[src/rtl/ekf_pkg.sv]
`default_nettype none
// ============================================================================
// Module : ekf_pkg
// Brief  : Stage codes, status codes and scheduler state encoding for the
//          EKF-SLAM stage sequencer.
// Rev    : 1.0 - initial release
// ============================================================================
package ekf_pkg;

  localparam logic [2:0] STAGE_IDLE  = 3'd0;
  localparam logic [2:0] STAGE_PRD   = 3'd1;
  localparam logic [2:0] STAGE_NEW   = 3'd2;
  localparam logic [2:0] STAGE_UPD   = 3'd3;
  localparam logic [2:0] STAGE_ASSOC = 3'd4;

  localparam logic [1:0] STS_OK  = 2'd0;
  localparam logic [1:0] STS_REJ = 2'd1;
  localparam logic [1:0] STS_TO  = 2'd2;

  typedef enum logic [2:0] {
    S_IDLE   = 3'd0,
    S_CHECK  = 3'd1,
    S_ISSUE  = 3'd2,
    S_WAIT   = 3'd3,
    S_REPORT = 3'd4
  } sched_state_e;

  function automatic logic stage_known(input logic [2:0] stage);
    return (stage != STAGE_IDLE) && (stage <= STAGE_ASSOC);
  endfunction

endpackage
`default_nettype wire

[src/rtl/ekf_cmd_fifo.sv]
`default_nettype none
// ============================================================================
// Module : ekf_cmd_fifo
// Brief  : Synchronous command FIFO with full/empty flags (DEPTH power of 2).
// Rev    : 1.0 - initial release
// ============================================================================
module ekf_cmd_fifo #(
  parameter int WIDTH = 13,
  parameter int DEPTH = 4
) (
  input  logic             clk,
  input  logic             rst_n,
  input  logic             push,
  input  logic [WIDTH-1:0] wr_data,
  input  logic             pop,
  output logic [WIDTH-1:0] rd_data,
  output logic             full,
  output logic             empty
);

  localparam int AW = (DEPTH > 1) ? $clog2(DEPTH) : 1;

  logic [WIDTH-1:0] r_mem [DEPTH];
  logic [AW-1:0]    r_wr_ptr;
  logic [AW-1:0]    r_rd_ptr;
  logic [AW:0]      r_count;
  logic             w_push;
  logic             w_pop;

  assign full    = (r_count == (AW+1)'(DEPTH));
  assign empty   = (r_count == '0);
  assign w_push  = push & ~full;
  assign w_pop   = pop & ~empty;
  assign rd_data = r_mem[r_rd_ptr];

  // Pointers are exactly log2(DEPTH) wide, so they wrap modulo DEPTH.
  always_ff @(posedge clk or negedge rst_n) begin
    if (!rst_n) begin
      r_wr_ptr <= '0;
      r_rd_ptr <= '0;
      r_count  <= '0;
    end else begin
      if (w_push) r_wr_ptr <= r_wr_ptr + AW'(1);
      if (w_pop)  r_rd_ptr <= r_rd_ptr + AW'(1);
      case ({w_push, w_pop})
        2'b10:   r_count <= r_count + (AW+1)'(1);
        2'b01:   r_count <= r_count - (AW+1)'(1);
        default: r_count <= r_count;
      endcase
    end
  end

  always_ff @(posedge clk) begin
    if (w_push) r_mem[r_wr_ptr] <= wr_data;
  end

endmodule
`default_nettype wire

[src/rtl/ekf_stage_sched.sv]
`default_nettype none
// ============================================================================
// Module : ekf_stage_sched
// Brief  : Buffers host stage commands and drives the EKF core stage_val /
//          stage_rdy handshake, one operation at a time, with status report.
//          Optional macro EKF_SCHED_PERF_EN adds perf_cyc / perf_ovf.
// Rev    : 1.0 - initial release
// ============================================================================
module ekf_stage_sched
  import ekf_pkg::*;
#(
  parameter int ROW_LEN    = 10,
  parameter int LM_MAX     = 1000,
  parameter int FIFO_DEPTH = 4,
  parameter int VAL_HOLD   = 2,
  parameter int TO_CYC     = 4096,
  parameter int TO_W       = 13
) (
  input  logic               clk,
  input  logic               sys_rst_n,
  input  logic               cmd_val,
  output logic               cmd_rdy,
  input  logic [2:0]         cmd_stage,
  input  logic [ROW_LEN-1:0] cmd_lk,
  output logic [2:0]         stage_val,
  input  logic [2:0]         stage_rdy,
  output logic [ROW_LEN-1:0] l_k,
  output logic [ROW_LEN-1:0] landmark_num,
  output logic               busy,
  output logic               sts_val,
  output logic [2:0]         sts_stage,
  output logic [1:0]         sts_code
`ifdef EKF_SCHED_PERF_EN
  ,
  output logic [31:0]        perf_cyc,
  output logic               perf_ovf
`endif
);

  sched_state_e         r_state;
  sched_state_e         w_next;
  logic [2:0]           r_stage;
  logic [ROW_LEN-1:0]   r_lk;
  logic [ROW_LEN-1:0]   r_l_k;
  logic [ROW_LEN-1:0]   r_lm_num;
  logic [1:0]           r_code;
  logic [TO_W-1:0]      r_to_cnt;
  logic                 r_match;
  logic                 w_pop;
  logic                 w_full;
  logic                 w_empty;
  logic [ROW_LEN+2:0]   w_head;
  logic                 w_reject;
  logic                 w_rdy_hit;
  logic                 w_match;
  logic                 w_hold_done;
  logic                 w_timeout;

  ekf_cmd_fifo #(
    .WIDTH (ROW_LEN + 3),
    .DEPTH (FIFO_DEPTH)
  ) u_fifo (
    .clk     (clk),
    .rst_n   (sys_rst_n),
    .push    (cmd_val),
    .wr_data ({cmd_stage, cmd_lk}),
    .pop     (w_pop),
    .rd_data (w_head),
    .full    (w_full),
    .empty   (w_empty)
  );

  assign cmd_rdy      = ~w_full;
  assign l_k          = r_l_k;
  assign landmark_num = r_lm_num;

  assign w_reject = !stage_known(r_stage)
                  || ((r_stage == STAGE_NEW) && (r_lm_num == ROW_LEN'(LM_MAX)))
                  || (((r_stage == STAGE_UPD) || (r_stage == STAGE_ASSOC)) && (r_lk >= r_lm_num));

  // A completion seen during ISSUE is remembered so WAIT can honour it.
  assign w_rdy_hit   = (stage_rdy == r_stage);
  assign w_match     = r_match | w_rdy_hit;
  assign w_hold_done = (r_to_cnt == TO_W'(VAL_HOLD - 1));
  assign w_timeout   = (r_to_cnt == TO_W'(TO_CYC - 1));

  always_ff @(posedge clk or negedge sys_rst_n) begin
    if (!sys_rst_n) r_state <= S_IDLE;
    else            r_state <= w_next;
  end

  always_comb begin
    w_next    = r_state;
    w_pop     = 1'b0;
    stage_val = STAGE_IDLE;
    sts_val   = 1'b0;
    sts_stage = 3'd0;
    sts_code  = 2'd0;
    busy      = (r_state != S_IDLE);
    case (r_state)
      S_IDLE: begin
        if (!w_empty) begin
          w_pop  = 1'b1;
          w_next = S_CHECK;
        end
      end
      S_CHECK:  w_next = w_reject ? S_REPORT : S_ISSUE;
      S_ISSUE: begin
        stage_val = r_stage;
        if (w_hold_done) w_next = S_WAIT;
      end
      S_WAIT: begin
        if (w_match || w_timeout) w_next = S_REPORT;
      end
      S_REPORT: begin
        sts_val   = 1'b1;
        sts_stage = r_stage;
        sts_code  = r_code;
        w_next    = S_IDLE;
      end
      default:  w_next = S_IDLE;
    endcase
  end

  // One counter times both the stage_val hold and the stage_rdy timeout.
  always_ff @(posedge clk or negedge sys_rst_n) begin
    if (!sys_rst_n) begin
      r_stage  <= 3'd0;
      r_lk     <= '0;
      r_l_k    <= '0;
      r_lm_num <= '0;
      r_code   <= 2'd0;
      r_to_cnt <= '0;
      r_match  <= 1'b0;
    end else begin
      case (r_state)
        S_IDLE: begin
          if (w_pop) {r_stage, r_lk} <= w_head;
        end
        S_CHECK: begin
          if (w_reject) begin
            r_code <= STS_REJ;
          end else begin
            r_l_k    <= r_lk;
            r_to_cnt <= '0;
            r_match  <= 1'b0;
          end
        end
        S_ISSUE: begin
          r_to_cnt <= r_to_cnt + TO_W'(1);
          if (w_rdy_hit) r_match <= 1'b1;
        end
        S_WAIT: begin
          r_to_cnt <= r_to_cnt + TO_W'(1);
          if (w_match) begin
            r_code <= STS_OK;
            if (r_stage == STAGE_NEW) r_lm_num <= r_lm_num + ROW_LEN'(1);
          end else if (w_timeout) begin
            r_code <= STS_TO;
          end
        end
        default: ;
      endcase
    end
  end

`ifdef EKF_SCHED_PERF_EN
  logic [31:0] r_perf_cnt;
  logic [31:0] r_perf_cyc;
  logic        r_perf_ovf;

  assign perf_cyc = r_perf_cyc;
  assign perf_ovf = r_perf_ovf;

  always_ff @(posedge clk or negedge sys_rst_n) begin
    if (!sys_rst_n) begin
      r_perf_cnt <= '0;
      r_perf_cyc <= '0;
      r_perf_ovf <= 1'b0;
    end else begin
      case (r_state)
        S_CHECK: begin
          r_perf_cnt <= '0;
          if (w_reject) begin
            r_perf_cyc <= '0;
            r_perf_ovf <= 1'b0;
          end
        end
        S_ISSUE: begin
          if (r_perf_cnt != '1) r_perf_cnt <= r_perf_cnt + 32'd1;
        end
        S_WAIT: begin
          if (r_perf_cnt != '1) r_perf_cnt <= r_perf_cnt + 32'd1;
          if (w_match || w_timeout) begin
            r_perf_cyc <= r_perf_cnt;
            r_perf_ovf <= &r_perf_cnt;
          end
        end
        default: ;
      endcase
    end
  end
`endif

endmodule
`default_nettype wire

[config.mk]
export PLATFORM = asap7
export DESIGN_NAME = ekf_stage_sched
export DESIGN_NICKNAME = d
export VERILOG_FILES = /design/src/rtl/ekf_pkg.sv /design/src/rtl/ekf_cmd_fifo.sv /design/src/rtl/ekf_stage_sched.sv
export SDC_FILE = /design/constraint.sdc
export NUM_CORES = 1
export LEC_CHECK = 0
export BUFFER_PORTS_ARGS = -buffer_cell BUFx2_ASAP7_75t_R
export CAP_MARGIN = 0
export CORE_ASPECT_RATIO = 1.5
export CORE_UTILIZATION = 60
export CORNER = WC
export CTS_CLUSTER_SIZE = 10
export DETAILED_ROUTE_END_ITERATION = 12
export PLACE_DENSITY = 0.83
export SYNTH_ARGS = -nofsm -noshare
export SYNTH_HDL_FRONTEND = slang
export SYNTH_SLANG_ARGS = --single-unit
[constraint.sdc]
# times in ps, capacitances in fF
create_clock -name clk -period 674 [get_ports clk]
set_input_delay 67.4 -clock clk [delete_from_list [all_inputs] [get_ports clk]]
set_output_delay 67.4 -clock clk [all_outputs]
set_load 2 [all_outputs]
[asap7_excerpts/config.mk]
# Excerpt of asap7/config.mk
# The design's config.mk overrides what is set with ?=.
export DONT_USE_CELLS          = *x1p*_ASAP7* *xp*_ASAP7*
export DONT_USE_CELLS          += SDF* ICG*
export PLACE_DENSITY ?= 0.60
export MIN_ROUTING_LAYER       ?= M2
export MIN_CLK_ROUTING_LAYER   ?= M4
export MAX_ROUTING_LAYER       ?= M7
[asap7_excerpts/tech.lef]
# Excerpt of asap7/lef/asap7_tech_1x_201209.lef
LAYER M2
  TYPE ROUTING ;
  DIRECTION HORIZONTAL ;
  WIDTH 0.018 ;
  PITCH 0.045 0.036 ;
END M2
LAYER M3
  TYPE ROUTING ;
  DIRECTION VERTICAL ;
  PITCH 0.036 ;
  WIDTH 0.018 ;
END M3
LAYER M4
  TYPE ROUTING ;
  DIRECTION HORIZONTAL ;
  PITCH 0.048 ;
  WIDTH 0.024 ;
END M4
LAYER M5
  TYPE ROUTING ;
  DIRECTION VERTICAL ;
  PITCH 0.048 ;
  WIDTH 0.024 ;
END M5
LAYER M6
  TYPE ROUTING ;
  DIRECTION HORIZONTAL ;
  PITCH 0.064 ;
  WIDTH 0.032 ;
END M6
LAYER M7
  TYPE ROUTING ;
  DIRECTION VERTICAL ;
  PITCH 0.064 ;
  WIDTH 0.032 ;
  TYPE ROUTING ;
  DIRECTION VERTICAL ;
END M7
# Excerpt of asap7/lef/asap7sc7p5t_28_R_1x_220121a.lef
SITE asap7sc7p5t
  CLASS CORE ;
  SIZE 0.054 BY 0.270 ;
END asap7sc7p5t
[asap7_excerpts/setRC.tcl]
# Excerpt of asap7/setRC.tcl
# Resistance in kohm and capacitance in fF, per um of wire. Final timing uses extracted values instead.
set_layer_rc -layer M2 -resistance 4.62311E-02 -capacitance 1.84542E-01
set_layer_rc -layer M3 -resistance 3.63251E-02 -capacitance 1.53955E-01
set_layer_rc -layer M4 -resistance 2.03083E-02 -capacitance 1.89434E-01
set_layer_rc -layer M5 -resistance 1.93005E-02 -capacitance 1.71593E-01
set_layer_rc -layer M6 -resistance 1.18619E-02 -capacitance 1.76146E-01
set_layer_rc -layer M7 -resistance 1.25311E-02 -capacitance 1.47030E-01
set_wire_rc -signal -resistance 3.23151E-02 -capacitance 1.73323E-01
set_wire_rc -clock -resistance 5.13971E-02 -capacitance 1.44549E-01
[asap7_excerpts/cells.lib]
/* An excerpt, not the whole library; the values are those that the flow read. It holds, for a
   selection of cell families, the type with the most instances after synthesis of the first run. It
   also covers part of the worst setup path after synthesis of the first run. Some of that path's
   arcs have their delay table, with only the index points near the path's slews and loads. Of an
   arc's conditions, only those that set its delay on the path are kept. Further tables are
   examples, with their first few index points only. Units and nominal conditions, the same in each
   file, are given once. Other cells, attributes and tables are omitted. */
/* asap7/lib/NLDM/asap7sc7p5t_AO_RVT_SS_nldm_211120.lib.gz */
library (asap7sc7p5t_AO_RVT_SS_nldm_211120) {
  delay_model : table_lookup;
  capacitive_load_unit (1,ff);
  leakage_power_unit : "1pW";
  time_unit : "1ps";
  voltage_unit : "1V";
  nom_temperature : 100;
  nom_voltage : 0.63;
  operating_conditions (PVT_0P63V_100C) {
    process : 1;
    temperature : 100;
    voltage : 0.63;
  }
  lu_table_template (delay_template_7x7_x1) {
    variable_1 : input_net_transition;
    variable_2 : total_output_net_capacitance;
  }
  power_lut_template (power_template_7x7_x1) {
    variable_1 : input_transition_time;
    variable_2 : total_output_net_capacitance;
  }
  cell (AO21x1_ASAP7_75t_R) {
    area : 0.08748;
    leakage_power () {
      value : 1595.57;
    }
    pin (Y) {
      direction : output;
      function : "(A1 * A2) + (B)";
      internal_power () {
        related_pin : "B";
        when : "(!A1 * !A2)";
        rise_power (power_template_7x7_x1) {
          index_1 ("5, 10");
          index_2 ("0.72, 1.44, 2.88");
          values ( \
            "0.0825674, 0.085276, 0.087346", \
            "0.0801757, 0.0829891, 0.0852547" \
          );
        }
      }
    }
    pin (A1) {
      direction : input;
      capacitance : 0.514506;
      rise_capacitance : 0.514506;
      fall_capacitance : 0.50706;
    }
    pin (A2) {
      direction : input;
      capacitance : 0.528252;
      rise_capacitance : 0.528014;
      fall_capacitance : 0.528252;
    }
    pin (B) {
      direction : input;
      capacitance : 0.529141;
      rise_capacitance : 0.525341;
      fall_capacitance : 0.529141;
    }
  }
  cell (AOI22x1_ASAP7_75t_R) {
    area : 0.1458;
    pin (Y) {
      direction : output;
      function : "(!A1 * !B1) + (!A1 * !B2) + (!A2 * !B1) + (!A2 * !B2)";
      timing () {
        related_pin : "A2";
        timing_sense : negative_unate;
        timing_type : combinational;
        when : "(A1 * !B1 * B2)";
        cell_rise (delay_template_7x7_x1) {
          index_1 ("10, 20, 40, 80");
          index_2 ("0.72, 1.44");
          values ( \
            "18.1625, 22.9459", \
            "21.0395, 25.8535", \
            "26.5364, 31.9826", \
            "33.6112, 40.911" \
          );
        }
      }
    }
    pin (A1) {
      direction : input;
      capacitance : 0.987656;
      rise_capacitance : 0.987656;
      fall_capacitance : 0.974567;
    }
    pin (A2) {
      direction : input;
      capacitance : 1.12209;
      rise_capacitance : 1.12209;
      fall_capacitance : 1.12164;
    }
    pin (B1) {
      direction : input;
      capacitance : 0.901128;
      rise_capacitance : 0.901128;
      fall_capacitance : 0.89825;
    }
    pin (B2) {
      direction : input;
      capacitance : 1.03835;
      rise_capacitance : 1.02874;
      fall_capacitance : 1.03835;
    }
  }
}
/* asap7/lib/NLDM/asap7sc7p5t_INVBUF_RVT_SS_nldm_220122.lib.gz */
library (asap7sc7p5t_INVBUF_RVT_SS_nldm_211120) {
  lu_table_template (delay_template_7x7_x1) {
    variable_1 : input_net_transition;
    variable_2 : total_output_net_capacitance;
  }
  cell (BUFx2_ASAP7_75t_R) {
    area : 0.0729;
    pin (Y) {
      direction : output;
      function : "A";
      timing () {
        related_pin : "A";
        timing_sense : positive_unate;
        timing_type : combinational;
        cell_fall (delay_template_7x7_x1) {
          index_1 ("20, 40");
          index_2 ("2.88, 5.76");
          values ( \
            "37.607, 45.5072", \
            "44.6455, 52.5143" \
          );
        }
      }
    }
    pin (A) {
      direction : input;
      capacitance : 0.5065;
      rise_capacitance : 0.5065;
      fall_capacitance : 0.506375;
    }
  }
  cell (INVx1_ASAP7_75t_R) {
    area : 0.04374;
    leakage_power () {
      value : 707.158;
    }
    pin (Y) {
      direction : output;
      function : "!A";
    }
    pin (A) {
      direction : input;
      capacitance : 0.578766;
      rise_capacitance : 0.578766;
      fall_capacitance : 0.578112;
    }
  }
}
/* asap7/lib/NLDM/asap7sc7p5t_SEQ_RVT_SS_nldm_220123.lib */
library (asap7sc7p5t_SEQ_RVT_SS_nldm_220123) {
  lu_table_template (delay_template_7x7) {
    variable_1 : input_net_transition;
    variable_2 : total_output_net_capacitance;
  }
  power_lut_template (passive_power_template_7x1) {
    variable_1 : input_transition_time;
  }
  cell (DFFASRHQNx1_ASAP7_75t_R) {
    area : 0.37908;
    leakage_power () {
      value : 4004.39;
    }
    pin (QN) {
      direction : output;
      function : "IQN";
      timing () {
        related_pin : "CLK";
        timing_sense : non_unate;
        timing_type : rising_edge;
        cell_fall (delay_template_7x7) {
          index_1 ("5, 10");
          index_2 ("1.44, 2.88, 5.76");
          values ( \
            "89.6984, 103.894, 124.444", \
            "91.5516, 105.75, 126.286" \
          );
        }
      }
    }
    pin (CLK) {
      direction : input;
      capacitance : 0.433982;
      rise_capacitance : 0.433982;
      fall_capacitance : 0.433396;
      internal_power () {
        when : "(!D * !RESETN * !SETN * !QN)";
        rise_power (passive_power_template_7x1) {
          index_1 ("5, 10, 20");
          values ( \
            "0.212268, 0.210696, 0.208206" \
          );
        }
      }
    }
    pin (D) {
      direction : input;
      capacitance : 0.527811;
      rise_capacitance : 0.527811;
      fall_capacitance : 0.521693;
    }
    pin (RESETN) {
      direction : input;
      capacitance : 0.704025;
      rise_capacitance : 0.704025;
      fall_capacitance : 0.701066;
    }
    pin (SETN) {
      direction : input;
      capacitance : 1.02641;
      rise_capacitance : 1.02641;
      fall_capacitance : 1.0259;
    }
    ff (IQN,IQNN) {
      clear : "!SETN";
      clocked_on : "CLK";
      next_state : "!D";
      preset : "!RESETN";
    }
  }
}
/* asap7/lib/NLDM/asap7sc7p5t_SIMPLE_RVT_SS_nldm_211120.lib.gz */
library (asap7sc7p5t_SIMPLE_RVT_SS_nldm_211120) {
  lu_table_template (delay_template_7x7_x1) {
    variable_1 : input_net_transition;
    variable_2 : total_output_net_capacitance;
  }
  cell (NAND2x1_ASAP7_75t_R) {
    area : 0.08748;
    pin (Y) {
      direction : output;
      function : "(!A) + (!B)";
      timing () {
        related_pin : "B";
        timing_sense : negative_unate;
        timing_type : combinational;
        cell_fall (delay_template_7x7_x1) {
          index_1 ("40, 80, 160");
          index_2 ("1.44, 2.88");
          values ( \
            "22.6604, 30.5918", \
            "29.4689, 40.4363", \
            "38.0318, 53.0942" \
          );
        }
      }
    }
    pin (A) {
      direction : input;
      capacitance : 0.924899;
      rise_capacitance : 0.924899;
      fall_capacitance : 0.89242;
    }
    pin (B) {
      direction : input;
      capacitance : 0.924444;
      rise_capacitance : 0.924352;
      fall_capacitance : 0.924444;
    }
  }
  cell (NOR2x1_ASAP7_75t_R) {
    area : 0.08748;
    leakage_power () {
      value : 1352.53;
    }
    pin (Y) {
      direction : output;
      function : "(!A * !B)";
      timing () {
        related_pin : "B";
        timing_sense : negative_unate;
        timing_type : combinational;
        cell_rise (delay_template_7x7_x1) {
          index_1 ("40, 80");
          index_2 ("0.72, 1.44, 2.88");
          values ( \
            "20.4932, 26.8619, 36.9603", \
            "25.4163, 33.7926, 47.462" \
          );
        }
      }
    }
    pin (A) {
      direction : input;
      capacitance : 0.940205;
      rise_capacitance : 0.913092;
      fall_capacitance : 0.940205;
    }
    pin (B) {
      direction : input;
      capacitance : 0.955654;
      rise_capacitance : 0.955654;
      fall_capacitance : 0.953931;
    }
  }
  cell (OR5x1_ASAP7_75t_R) {
    area : 0.11664;
    pin (Y) {
      direction : output;
      function : "(A) + (B) + (C) + (D) + (E)";
      timing () {
        related_pin : "D";
        timing_sense : positive_unate;
        timing_type : combinational;
        cell_fall (delay_template_7x7_x1) {
          index_1 ("20, 40, 80");
          index_2 ("1.44, 2.88, 5.76");
          values ( \
            "79.7066, 90.896, 108.955", \
            "82.9926, 94.1743, 112.245", \
            "88.6694, 99.8168, 117.873" \
          );
        }
      }
    }
    pin (A) {
      direction : input;
      capacitance : 0.483058;
      rise_capacitance : 0.483058;
      fall_capacitance : 0.480976;
    }
    pin (B) {
      direction : input;
      capacitance : 0.434739;
      rise_capacitance : 0.428503;
      fall_capacitance : 0.434739;
    }
    pin (C) {
      direction : input;
      capacitance : 0.433194;
      rise_capacitance : 0.425076;
      fall_capacitance : 0.433194;
    }
    pin (D) {
      direction : input;
      capacitance : 0.434474;
      rise_capacitance : 0.424912;
      fall_capacitance : 0.434474;
    }
    pin (E) {
      direction : input;
      capacitance : 0.47167;
      rise_capacitance : 0.461119;
      fall_capacitance : 0.47167;
    }
  }
}
Yosys cells after proc, flatten, opt, wreduce, memory -nomap -nowiden
Memories as Yosys holds them, arrays and structs flattened. A register that Yosys moved wholly into a read port is not among the register bits.
Index checks and enable logic that the tools add are counted.
Word-level totals
  RAM bits: 52
  register bits after elaboration: 46
  input port bits: 19
  output and inout bits: 31
  word-level logic and storage cells: 93
  memories kept: 1
Memory list
  u_fifo.r_mem: words 4, width 13, rd ports 1, clocked after memory_dff 1, write ports 1, line ekf_cmd_fifo.sv:23  | logic [WIDTH-1:0] r_mem [DEPTH];
Cells by class
  bitwise gates (word level): 6
  multiplexer cells: 23
  add/sub/neg operators: 6
  order comparisons: 2
  eq/ne operators: 21
  reduce and logical (&&, ||, !) cells: 25
Operators by type and width (number)
  13-bit one-hot mux with 2 select lines: 1
  3-bit two-way mux: 6
  13-bit by 1-bit adder with 13-bit output (second input constant): 1
  13-bit by 1-bit == test with 1-bit output (second input constant): 1
  13-bit by 12-bit == test with 1-bit output (second input constant): 1
  13-bit two-way mux: 1
  3-bit by 2-bit == test with 1-bit output (second input constant): 4
  2-bit != test (second input constant): 6
  3-bit one-hot mux with 4 select lines: 1
  3-bit AND reduction: 4
  10-bit by 1-bit adder with 10-bit output (second input constant): 1
  10-bit == test (second input constant): 1
  10-bit >= comparator: 1
  3-bit == test (second input constant): 3
  2-bit two-way mux: 4
  2-bit nonzero test: 4
  1-bit two-way mux: 7
  3-bit logical NOT: 2
  3-bit one-hot mux with 2 select lines: 1
  2-bit AND reduction: 3
  3-bit nonzero test: 2
  2-bit by 1-bit adder with 2-bit output (second input constant): 2
  1-bit logical OR: 4
  2-bit one-hot mux with 2 select lines: 1
  15 further kinds: 21

Longest topological paths before layout
Gate-level depths: netlist of the first run.
  depth after elaboration: 7
  depth in mapped cells: 9
  mapped depth without buffers: 7

Modules after synthesis
A second synthesis of the first run with hierarchy kept.
Unflattened totals
  cell total of the unflattened synthesis: 652
  area, all modules: 89.040 um2
By module, submodules not included
  ekf_stage_sched: sequential area each 19.712 um2, area an instance 47.093 um2, instances 1, cells an instance 335
  ekf_cmd_fifo: sequential area each 17.817 um2, area an instance 41.947 um2, instances 1, cells an instance 317

Least setup slack after synthesis of the first run
No wires, ideal clock.
  path kind: register -> register
  start: register r_to_cnt[1]
  end: register r_code[1]
  data required time: 634.4 ps
  stages on the path, launching flop included: 9
  arrival: 473.3 ps
  setup time: 39.6 ps
  path buffers: 1
  path slack: 161.1 ps
  clock period less this slack: 512.9 ps
  cell sequence: DFFASRHQNx1 > OR4x1 > BUFx2 > OR5x1 > NOR2x1 > AO21x1 > NAND2x1 > AO21x1 > AOI22x1
Between the ends
  word-level cells in the longest chain between the ends: 3
RTL lines
  start: declaration: line ekf_stage_sched.sv:47  | logic [TO_W-1:0] r_to_cnt;
  start signal: assignment: line ekf_stage_sched.sv:150  | r_to_cnt <= r_to_cnt + TO_W'(1);
  start signal: assignment: line ekf_stage_sched.sv:154  | r_to_cnt <= r_to_cnt + TO_W'(1);
  13-bit by 12-bit == test with 1-bit output: line ekf_stage_sched.sv:85  | assign w_timeout = (r_to_cnt == TO_W'(TO_CYC - 1));
  3-bit != test (no line)
  3-bit AND reduction (no line)
  end signal: assignment: line ekf_stage_sched.sv:132  | r_code <= 2'd0;
  end signal: assignment: line ekf_stage_sched.sv:142  | r_code <= STS_REJ;
  end signal: assignment: line ekf_stage_sched.sv:156  | r_code <= STS_OK;
  end: declaration: line ekf_stage_sched.sv:46  | logic [1:0] r_code;
No other way between the ends.
A chain may end at the register's enable or synchronous reset.

Worst setup path in the final report of the first run
  start: register r_stage[0]
  end: register r_match
Between the ends
  word-level cells in the longest chain between the ends: 7
  elaborated cells on any way between the ends: 16
  classes of those cells: 1 x order compare; 6 x eq/ne; 9 x reduce/logical
RTL lines
  start: declaration: line ekf_stage_sched.sv:42  | logic [2:0] r_stage;
  start signal: assignment: line ekf_stage_sched.sv:138  | if (w_pop) {r_stage, r_lk} <= w_head;
  3-bit less-or-equal comparator or 3-bit nonzero test (tied branches): line ekf_pkg.sv:29  | return (stage != STAGE_IDLE) && (stage <= STAGE_ASSOC);
  1-bit logical AND: line ekf_pkg.sv:29
  1-bit logical NOT: line ekf_stage_sched.sv:77  | assign w_reject = !stage_known(r_stage)
  1-bit logical OR: line ekf_stage_sched.sv:78  | || ((r_stage == STAGE_NEW) && (r_lm_num == ROW_LEN'(LM_MAX)))
  1-bit logical OR: line ekf_stage_sched.sv:79  | || (((r_stage == STAGE_UPD) || (r_stage == STAGE_ASSOC)) && (r_lk >= r_lm_num));
  2-bit != test (no line)
  3-bit AND reduction (no line) *
  end signal: assignment: line ekf_stage_sched.sv:134  | r_match <= 1'b0;
  end signal: assignment: line ekf_stage_sched.sv:146  | r_match <= 1'b0;
  end signal: assignment: line ekf_stage_sched.sv:151  | if (w_rdy_hit) r_match <= 1'b1;
  end: declaration: line ekf_stage_sched.sv:48  | logic r_match;
Mark *: on every way between the ends. The rest lies on a longest branch, timed or not.

Cells and area after synthesis of the first run, for the excerpt's cell types
Instances and area
  AO21x1: number 74, area of all instances 6.474 um2
  NOR2x1: number 70, area of all instances 6.124 um2
  DFFASRHQNx1: number 59, area of all instances 22.366 um2
  INVx1: number 50, area of all instances 2.187 um2
  BUFx2: number 38, area of all instances 2.770 um2
  NAND2x1: number 29, area of all instances 2.537 um2
  AOI22x1: number 2, area of all instances 0.292 um2
  OR5x1: number 1, area of all instances 0.117 um2
  types not in the excerpt (29): number 260, area of all instances 38.025 um2
  total: number 583, area of all instances 80.890 um2

Slew, load and delay along the worst setup path after synthesis of the first run
No wires, ideal clock.
Launch
  path kind: register -> register
  clock arrival at the launching flip-flop: 0.0 ps
Arc by arc
  DFFASRHQNx1: timing arc CLK to QN, edge in and out rise to fall, input transition 0.0 ps, load capacitance 4.27 fF, arc delay 112.0 ps, arrival at the output 112.0 ps
  OR4x1: timing arc B to Y, edge in and out fall to fall, input transition 73.1 ps, load capacitance 0.51 fF, arc delay 64.8 ps, arrival at the output 176.7 ps
  BUFx2: timing arc A to Y, edge in and out fall to fall, input transition 21.4 ps, load capacitance 4.76 fF, arc delay 43.2 ps, arrival at the output 220.0 ps
  OR5x1: timing arc D to Y, edge in and out fall to fall, input transition 30.7 ps, load capacitance 2.43 fF, arc delay 89.1 ps, arrival at the output 309.1 ps
  NOR2x1: timing arc B to Y, edge in and out fall to rise, input transition 44.7 ps, load capacitance 1.54 fF, arc delay 28.4 ps, arrival at the output 337.5 ps
  AO21x1: timing arc A2 to Y, edge in and out rise to rise, input transition 38.0 ps, load capacitance 2.34 fF, arc delay 45.5 ps, arrival at the output 383.0 ps
  NAND2x1: timing arc B to Y, edge in and out rise to fall, input transition 40.3 ps, load capacitance 1.94 fF, arc delay 25.5 ps, arrival at the output 408.5 ps
  AO21x1: timing arc B to Y, edge in and out fall to fall, input transition 29.1 ps, load capacitance 1.70 fF, arc delay 43.1 ps, arrival at the output 451.6 ps
  AOI22x1: timing arc A2 to Y, edge in and out fall to rise, input transition 27.0 ps, load capacitance 0.53 fF, arc delay 21.6 ps, arrival at the output 473.3 ps
At the end point
  arrival: 473.3 ps
  data required time: 634.4 ps
  path slack: 161.1 ps

==> metrics, run 1 <==
status completed; Net Sw Frac 39.4%; Clock Tree Buf Depth 2; M3 Use GR 21.8%; ant diodes 0; # H-tree levels 3; row cnt 52; worst min path class in -> async; fin crit period 598 ps; top_reg_cell synth DFFASRHQNx1; wl on M2 471 um; clock latency on the worst-skew pair 104 ps; Worst Path Class, Setup reg -> reg; Ys Warns 1; final hold vios 0; clock net sink count 111; final setup vio count 0; final setup margin 76.0 ps; Initial Util 61.0%; M4 usage 1.95%; Max Freq 1.67 GHz; Psw 0.000309 W; Critical Path RT 746 ps; fraction of registers with async set or reset after synthesis 53.2%; WL M4 116 um; clock power share 10.8%; total congestion overflow 0; first-pass GRT wire length 2400 um; Netlist cell types 37; Multi-input gate area 37.8 um^2; Die W 11.5 um; CP endpoint kind flop; Avg WL per Cell 1.79 um; Detailed Route WL 1420 um; Die ar. 186 um^2; ANT nets after route 0; layout cell share with drive strength beyond 1 24.3%; largest net degree at the start of global routing 42; #FFs+latches synth 111; PD cells 8590 mW/mm^2; Clock transition at path regs 53 ps; Cells after Synth 583; Core Area 133 um^2; most frequent cells in the layout 74 x AO21x1, 70 x NOR2x1, 69 x BUFx2; unrepaired setup endpoints after global routing no; CTS tree done; Internal 0.000475 W; DR vias/cell 6.73; Die Y 16.2 um; final setup TNS 0 ps; fin cells 791; Total GRT Usage 9.69%; crit path launch type flop; worst vdd ir 2530 uV; final period utilization 88.7%; # DRC 0; clock root buffer master BUFx4; number of max-cap violations 0; post-cts sizing count 0; maximum fanout along the worst path 15; Filler cells 687; routed wire length on M3 788 um; drt pass-1 iters 4; Slew @ Worst Pin 214 ps; M2 Resource Use GR 20.3%; area grow syn2layout 12.8%; power share of the combinational group 47.0%; Worst EP arrival 670 ps; sequential share of power 42.2%; Pwr Total 0.000784 W; Mapped Area 80.9 um^2; dpl ws 80.8 ps; Pleak 885 nW; Placer Congestion 0.554; Seq/Total Area, Yosys 46.4%; Mean Syn Cell Area 0.139 um^2; top post-synthesis cells by area DFFASRHQNx1 28%, DFFHQNx1 19%, AO21x1 8.0%; Final HPWL DP 1060 um; via count 5321; Final Slew Violations 0; placed cell count 761; Num CTS Buffers 9; Clock Skew 12.1 ps; top-area cell type share of the netlist area 27.6%; largest area contributor in the netlist DFFASRHQNx1; IO Count 50; Slew Limit Headroom 33.2%; buffers added on ports 49; Nets 701; commonest non-fill, non-tap cell in the layout AO21x1; DR iter-0 viols 163; gr busiest metal M3; vias in the first global route 5191; register area 37.5 um^2
-- power groups by stage --
| stage | clock, W | sequential, W | combinational (W) |
|---|---|---|---|
| after floorplan | 0 | 0.000320 | 0.000336 |
| after global placement | 0 | 0.000335 | 0.000362 |
| after detailed placement | 0 | 0.000337 | 0.000368 |
| after CTS | 0.0000849 | 0.000331 | 0.000370 |
| after global routing | 0.0000892 | 0.000336 | 0.000389 |
| final | 0.0000844 | 0.000331 | 0.000369 |
-- final cells by class --
class	count	area share, %
multi-input combinational	376	41.5
sequential	111	41.1
timing repair buffer	71	5.77
tap	104	3.32
tie	59	2.83
inverter	54	2.65
clock inverter	7	1.85
clock buffer	9	1.01
-- routing by layer --
layer / vias to the layer above / share of wire [%]
M5: 0 / 2.8
M2: 2919 / 33
M3: 271 / 56
M6: 0 / 0
M4: 40 / 8.2
M7: - / 0
M1: 2091 / -
-- through the flow --
stage / hold WS (ps) / utilization, % / instance area, um^2
6_report: 0.892 / 68.8 / 91.3
5_1_grt: 3.81 / 68.8 / 91.3
4_1_cts: 8.31 / 68.8 / 91.3
3_5_place_dp: 85.3 / 66.1 / 87.6
3_3_place_gp: 83.8 / 66.1 / 87.6
2_1_floorplan: 39.2 / - / 83.4
-- cells by family after synthesis --
group | Yosys count | share of synthesized area (%)
DFF | 111 | 46.4
AOI/OAI and AO/OA | 158 | 20.8
and+or+nand+nor | 197 | 21.9
buffers and inverters | 95 | 6.78
xor gates and xnor gates | 19 | 3.80
adders and majority gates | 2 | 0.324
other | 1 | 0.0541
-- state kept, by name, summed over array words and instances (netlist names) --
register         cells
u_fifo.r_mem        52
r_to_cnt            13
l_k                 10
landmark_num        10
r_lk                10
r_stage              3
r_state              3
u_fifo.r_count       3
r_code               2
u_fifo.r_rd_ptr      2
u_fifo.r_wr_ptr      2
r_match              1
-- final timing paths --
| check | start | endpoint | slack [ps] | cells after the start |
|---|---|---|---|---|
| worst min register to register | l_k[0] | l_k[0] | 84 | 1 |
| worst min-delay path | sys_rst_n | l_k[7] | 0.9 | 2 |
| worst max-delay path | r_stage[0] | r_match | 76 | 7 |
| worst max register to register | r_stage[0] | r_match | 76 | 7 |
| min in group clk | cmd_lk[8] | u_fifo.r_mem[1][8] | 19 | 3 |
| max in group asynchronous | sys_rst_n | u_fifo.r_count[2] | 496 | 3 |
-- cell usage after synthesis, drive strengths merged (2+ instances only) --
cell       number
NOR2           70
AND3           19
DFFHQN         52
OAI21          19
AND2           30
MAJ             2
OR2             3
AO32            5
BUF            41
DFFASRHQN      59
AOI22           2
AND4            9
AOI21          23
AO221           6
AO22            2
OR3            21
AOI221          2
INV            54
OA21           11
AND5            2
OA211          10
NAND2          29
AO21           74
XNOR2          18
OR4            12
-- critical path: stages (launching register included) --
cell         delay, ps
DFFASRHQNx1        122
INVx1               42
OR3x1               58
OAI21x1             19
AND3x1              44
AOI221x1            75
NAND2x1            136
AO32x1              73
-- what timing repair did --
action / 4_1_cts / 5_1_grt
setup buffers: 0 / 0
hold endpoints to repair: 91 / 0
hold buffers: 14 / 0
Note: power is estimated with default switching activity, not from simulation.
==> inputs of run 2 (changes only) <==
--- a/config.mk
+++ b/config.mk
@@ -6,13 +6,16 @@
 export NUM_CORES = 1
 export LEC_CHECK = 0
 export BUFFER_PORTS_ARGS = -buffer_cell BUFx2_ASAP7_75t_R
-export CAP_MARGIN = 0
+export CAP_MARGIN = 20
 export CORE_ASPECT_RATIO = 1.5
 export CORE_UTILIZATION = 60
 export CORNER = WC
 export CTS_CLUSTER_SIZE = 10
 export DETAILED_ROUTE_END_ITERATION = 12
-export PLACE_DENSITY = 0.83
+export PLACE_DENSITY = 0.82
+export REMOVE_ABC_BUFFERS = 1
 export SYNTH_ARGS = -nofsm -noshare
 export SYNTH_HDL_FRONTEND = slang
+export SYNTH_HIERARCHICAL = 1
+export SYNTH_MINIMUM_KEEP_SIZE = 0
 export SYNTH_SLANG_ARGS = --single-unit
==> run 2 against run 1 <==
Clock skew down 4.2 ps; via count is 12% higher; flip-flop and latch count unchanged; final cell count rose by 8.7%; clock-buffer cell count up 4; wire length rose by 9.4%.
==> metrics, run 2 <==
Netlist cell types 43 (+16%); fin crit period 538 ps (-60.4 ps); Clock Skew 7.92 ps (-4.17 ps); Mapped Area 89.0 um^2 (+10%); first-pass GRT wire length 2550 um (+6.0%); status completed; post-synthesis compound-gate area fraction 23.9% (+3.1 points); layout cell share with drive strength beyond 1 34.2% (+9.9 points); most frequent cells in the layout 74 x INVx1, 67 x BUFx2, 63 x NAND2x1; gr busiest metal M3; Cells after Synth 652 (+12%); worst min path class in -> async; Final Slew Violations 0 (unchanged); maximum fanout along the worst path 11 (-4); post-cts sizing count 0 (unchanged); final setup vio count 0 (unchanged); ANT nets after route 0 (unchanged); DR iter-0 viols 166 (+1.8%); CP max stage delay 118 ps (-18 ps); design area 98.0 um^2 (+7.3%); Clock transition at path regs 47 ps (-6 ps); final hold vios 0 (unchanged); Worst Reg-to-Reg Cells 7 (unchanged); Initial Util 61.8% (+0.83 points); unrepaired setup endpoints after global routing no; placed cell count 830 (+9.1%); M3 Use GR 21.4% (-0.39 points); top-area cell type share of the netlist area 25.1% (-2.5 points); Critical-path top delay cell DFFASRHQNx1; CP Buf/Inv Count 2 (+1); largest family of logic cells by synthesized area compound AO/OA/AOI/OAI gates; Core Area 144 um^2 (+8.6%); Crit path max-delay family compound AO/OA/AOI/OAI gates; M4 usage 1.93% (-0.020 points); fin cells 860 (+8.7%); vias in the first global route 5673 (+9.3%); Total GRT Usage 9.63% (-0.063 points); commonest non-fill, non-tap cell in the layout INVx1; final setup TNS 0 ps (unchanged); WP depth 7 (unchanged); crit-path cells INVx1 > OA211x2 > OA222x2 > OAI21x1 > AOI221x1 > BUFx2 > AOI22x1; R2R Path Start landmark_num[1]; Largest register FFs 52 (unchanged); Pleak 1000 nW (+13%); largest area contributor in the netlist DFFASRHQNx1; PD cells 8400 mW/mm^2 (-2.3%); largest net degree at the start of global routing 55 (+31%); area share of xor/xnor cells in the synthesized design 3.24% (-0.56 points); crit path launch landmark_num[1]; M2 Resource Use GR 19.6% (-0.69 points); simple logic cell fraction of the synthesized area 21.9% (+0.060 points); Final HPWL DP 1130 um (+6.1%); largest reg by FF count u_fifo/r_mem; clock net sink count 111 (unchanged); top post-synthesis cells by area DFFASRHQNx1 25%, DFFHQNx1 17%, NAND2x1 6.2%; area post-placement 94.3 um^2 (+7.6%); worst hold slack 0.326 ps (-0.566 ps); most frequent cells after synthesis 74 x INVx1, 63 x NAND2x1, 59 x DFFASRHQNx1, 53 x OA21x2; buffers added on ports 49 (unchanged); #FFs+latches synth 111 (unchanged); # DRC 0 (unchanged); Die W 11.9 um (+4.1%); Mean Syn Cell Area 0.137 um^2 (-1.6%); row cnt 54 (+3.8%); Detailed Route WL 1550 um (+9.4%); Largest regs u_fifo/r_mem (52), r_to_cnt (13); synthesized-area fraction occupied by adder cells 0.147% (-0.18 points); Ys Warns 33 (+32); ant diodes 0 (unchanged); clock root buffer master BUFx4; Worst Path Class, Setup reg -> reg; via count 5943 (+12%); CP endpoint kind flop; Clock Tree Buf Depth 2 (unchanged); Worst EP arrival 604 ps (-66 ps); final period utilization 79.8% (-9.0 points); Seq/Total Area, Yosys 42.1% (-4.2 points); Placer Congestion 0.591 (+6.6%); number of max-cap violations 0 (unchanged); fraction of registers with async set or reset after synthesis 53.2% (unchanged); Num CTS Buffers 9 (unchanged); wl on M2 517 um (+9.8%); # H-tree levels 3 (unchanged); area grow syn2layout 10.0%; top_reg_cell synth DFFASRHQNx1; final setup margin 136 ps (+60.4 ps); DR vias/cell 6.91 (+2.7%); WL M4 125 um (+7.8%); Avg WL per Cell 1.80 um (+0.61%); Setup Buffers After CTS 0 (unchanged); drt pass-1 iters 4 (unchanged); Die ar. 202 um^2 (+8.5%); total congestion overflow 0 (unchanged); clock latency on the worst-skew pair 99 ps (-4 ps); Die Y 16.9 um (+4.3%); crit path launch type flop; routed wire length on M3 849 um (+7.7%); Nets 766 (+9.3%); count leader, synth INVx1; Hold-fix buffers, CTS 6 (-8); Max Freq 1.86 GHz (+11%); Slew @ Worst Pin 238 ps (+24.6 ps); dpl ws 146 ps (+65.2 ps); worst vdd ir 2620 uV (+3.5%); IO Count 50 (unchanged); Slew Limit Headroom 25.5% (-7.7 points); Critical Path RT 741 ps (-6 ps); CTS tree done
run 2: changes by cell type in the layout (fill, tap and decap cells not counted), sizes merged, moves of 7 or more:
| cell | delta |
|---|---|
| AND3 | +14 |
| OAI21 | -13 |
| AOI21 | -20 |
| NOR2 | -29 |
| OA211 | +14 |
| AOI22 | +9 |
| OA21 | +42 |
| OR3 | -7 |
| NAND2 | +36 |
| INV | +19 |
run 2: cells by family (layout without fill, tap and decap cells):
| group | count (synthesis) | after routing |
|---|---|---|
| XOR/XNOR | 18 | 18 |
| AND/OR/NAND/NOR | 215 | 215 |
| other | 2 | 59 |
| adder cells (fa/ha/maj) | 1 | 1 |
| buffers and inverters | 116 | 159 |
| flip-flops | 111 | 111 |
| AO/OA/AOI/OAI | 189 | 189 |
run 2: where the power goes:
group / internal (W) / switching, W
clock: 0.0000515 / 0.0000517
sequential: 0.000251 / 0.0000593
combinational: 0.000208 / 0.000200
total: 0.000510 / 0.000311
run 2: final timing paths:
kind                                           end  slack [ps]
worst min-delay path                   r_to_cnt[6]         0.3
worst min register to register           r_code[0]          93
max in group asynchronous                  r_lk[1]         494
min in group clk                u_fifo/r_mem[3][2]          26
worst max-delay path                        l_k[4]         136
worst max register to register              l_k[4]         136
run 2: routing by layer:
metal	share of wire [%]	vias to the layer above
M1	-	2319
M2	33	3230
M3	55	345
M4	8.1	49
M5	3.7	0
M6	0	0
M7	0	-
run 2: per-stage QoR:
stage	utilization, %	total power (W)
4_1_cts	67.6	0.000821
3_5_place_dp	65.5	0.000721
5_1_grt	68.0	0.000852
3_3_place_gp	65.5	0.000712
6_report	68.0	0.000823
2_1_floorplan	-	0.000659
run 2: layout make-up:
class | instances | area (um^2)
clock buffer | 13 | 2.11
clock inverter | 3 | 0.510
fill | 756 | 46.1
inverter | 74 | 3.24
multi-input combinational | 423 | 43.8
sequential | 111 | 37.5
tap | 108 | 3.15
tie | 59 | 2.58
timing repair buffer | 69 | 5.06
==> inputs of run 3 (changes only) <==
==> constraint.sdc (replaced) <==
# times in ps, capacitances in fF
create_clock -name clk -period 540 [get_ports clk]
set_input_delay 54 -clock clk [delete_from_list [all_inputs] [get_ports clk]]
set_output_delay 54 -clock clk [all_outputs]
set_load 2 [all_outputs]
==> run 3 against run 2 <==
Hold slack improved by 3.8 ps; register-to-register slack got worse by 94 ps; non-clock buffer count is 12 higher; sequential power is 22% higher; first-iteration DRC count is 9.0% lower; global-route usage up 0.084 points; worst setup slack got worse by 120 ps; critical path type is now reg -> out; critical endpoint is now sts_stage[1].
==> metrics, run 3 (same netlist as run 2, synthesis figures left out) <==
vias in the first global route 5694 (+0.37%); clock net sink count 111 (unchanged); total congestion overflow 0 (unchanged); largest reg by FF count u_fifo/r_mem; # H-tree levels 3 (unchanged); Total GRT Usage 9.71% (+0.084 points); via count 5965 (+0.37%); Core Area 144 um^2 (unchanged); ANT nets after route 0 (unchanged); worst hold slack 4.16 ps (+3.83 ps); Clock Skew 8.33 ps (+0.412 ps); Worst EP arrival 469 ps (-135 ps); largest net degree at the start of global routing 55 (unchanged); Final HPWL DP 1150 um (+1.5%); dpl ws 48.9 ps (-97.1 ps); unrepaired setup endpoints after global routing no; Die ar. 202 um^2 (unchanged); # DRC 0 (unchanged); clock root buffer master BUFx4; final setup TNS 0 ps (unchanged); post-cts sizing count 0 (unchanged); final period utilization 96.9%; Initial Util 61.8% (unchanged); fin crit period 523 ps; Pwr Total 0.00100 W (+22%); Final Slew Violations 0 (unchanged); Nets 778 (+1.6%); Critical Path RT 486 ps (-255 ps); layout cell share with drive strength beyond 1 35.2% (+1.0 points); Num CTS Buffers 9 (unchanged); Pleak 999 nW (-0.53%); row cnt 54 (unchanged); Core Util, Final 67.9% (-0.091 points); first-pass GRT wire length 2570 um (+1.0%); Worst Path Class, Setup reg -> out; status completed; Clock Tree Buf Depth 2 (unchanged); worst vdd ir 3050 uV (+17%); DR iter-0 viols 151 (-9.0%); worst min path class in -> async; final setup margin 16.6 ps (-120 ps); Placer Congestion 0.620 (+5.0%); DR vias/cell 6.84 (-1.0%); final setup vio count 0 (unchanged); maximum fanout along the worst path 9 (-2); Die W 11.9 um (unchanged); drt pass-1 iters 4 (unchanged); PD cells 10200 mW/mm^2 (+22%); Clock transition at path regs 48 ps (about the same); final hold vios 0 (unchanged); area grow syn2layout 9.89%; most frequent cells in the layout 77 x BUFx2, 74 x INVx1, 63 x NAND2x1; Largest register FFs 52 (unchanged); clock latency on the worst-skew pair 99 ps (about the same); Avg WL per Cell 1.79 um (-0.42%); reg2reg setup slack 42 ps (-94 ps); Max Freq 1.91 GHz; Slew @ Worst Pin 245 ps (+6.39 ps); Largest regs u_fifo/r_mem (52), r_to_cnt (13); ant diodes 0 (unchanged); CTS tree done; crit path launch type flop; IO Count 50 (unchanged); Detailed Route WL 1570 um (+0.97%); commonest non-fill, non-tap cell in the layout BUFx2; Slew Limit Headroom 23.5% (-2.0 points); number of max-cap violations 0 (unchanged); Die Y 16.9 um (unchanged); buffers added on ports 49 (unchanged); CP endpoint kind output port
-- run 3: changes by cell type in the layout (fill, tap and decap cells not counted), moves of 2 or more --
cell,before,now
INVx5,1,3
BUFx2,67,77
BUFx24,2,0
BUFx3,2,6
-- run 3: worst paths after layout --
| kind | startpoint | endpoint | depth (start not counted) |
|---|---|---|---|
| max | r_state[1] | sts_stage[1] | 5 |
| min | sys_rst_n | r_to_cnt[1] | 2 |
| max reg2reg | r_stage[1] | landmark_num[4] | 6 |
| min reg2reg | r_code[0] | r_code[0] | 1 |
| max in group asynchronous | sys_rst_n | landmark_num[5] | 3 |
| min in group clk | cmd_val | u_fifo/r_count[1] | 3 |
-- run 3: critical path, stage by stage (launching register included) --
cell,delay [ps]
DFFASRHQNx1,105
INVx1,65
BUFx2,58
OR3x1,65
NOR2x1,37
BUFx2,41
-- run 3: per-layer routing --
layer	GRT usage, %	wire length (um)	vias to the layer above
M4	2.16	122	52
M2	19.6	516	3266
M3	22.2	873	304
M5	2.91	53	0
M1	-	-	2343
M6	0	0	0
M7	0	0	-
-- run 3: power by group --
part | switching, W | leakage (nW) | internal [W]
clock network | 0.0000631 | 26.2 | 0.0000326
registers | 0.0000651 | 304 | 0.000313
logic | 0.000260 | 669 | 0.000267
total | 0.000388 | 999 | 0.000612
-- run 3: final cells by class --
cell class,instances,area [um^2]
Fill cell,779,46.2
Multi-Input combinational cell,423,43.8
Sequential cell,111,37.5
Timing Repair Buffer,81,5.96
Inverter,74,3.24
Tap cell,108,3.15
Tie cell,59,2.58
Clock buffer,11,1.09
Clock inverter,5,0.496
-- run 3: metrics by stage --
| step | cells | cell area [um^2] |
|---|---|---|
| 2_1_floorplan | 667 | 87.1 |
| 3_3_place_gp | 842 | 95.2 |
| 3_5_place_dp | 842 | 95.2 |
| 4_1_cts | 872 | 97.8 |
| 5_1_grt | 872 | 97.8 |
| 6_report | 872 | 97.8 |
-- run 3: timing repair --
action | CTS | global route
endpoints found under the hold margin | 85 | 0
hold buffers | 14 | 0
setup buffers | 0 | 0
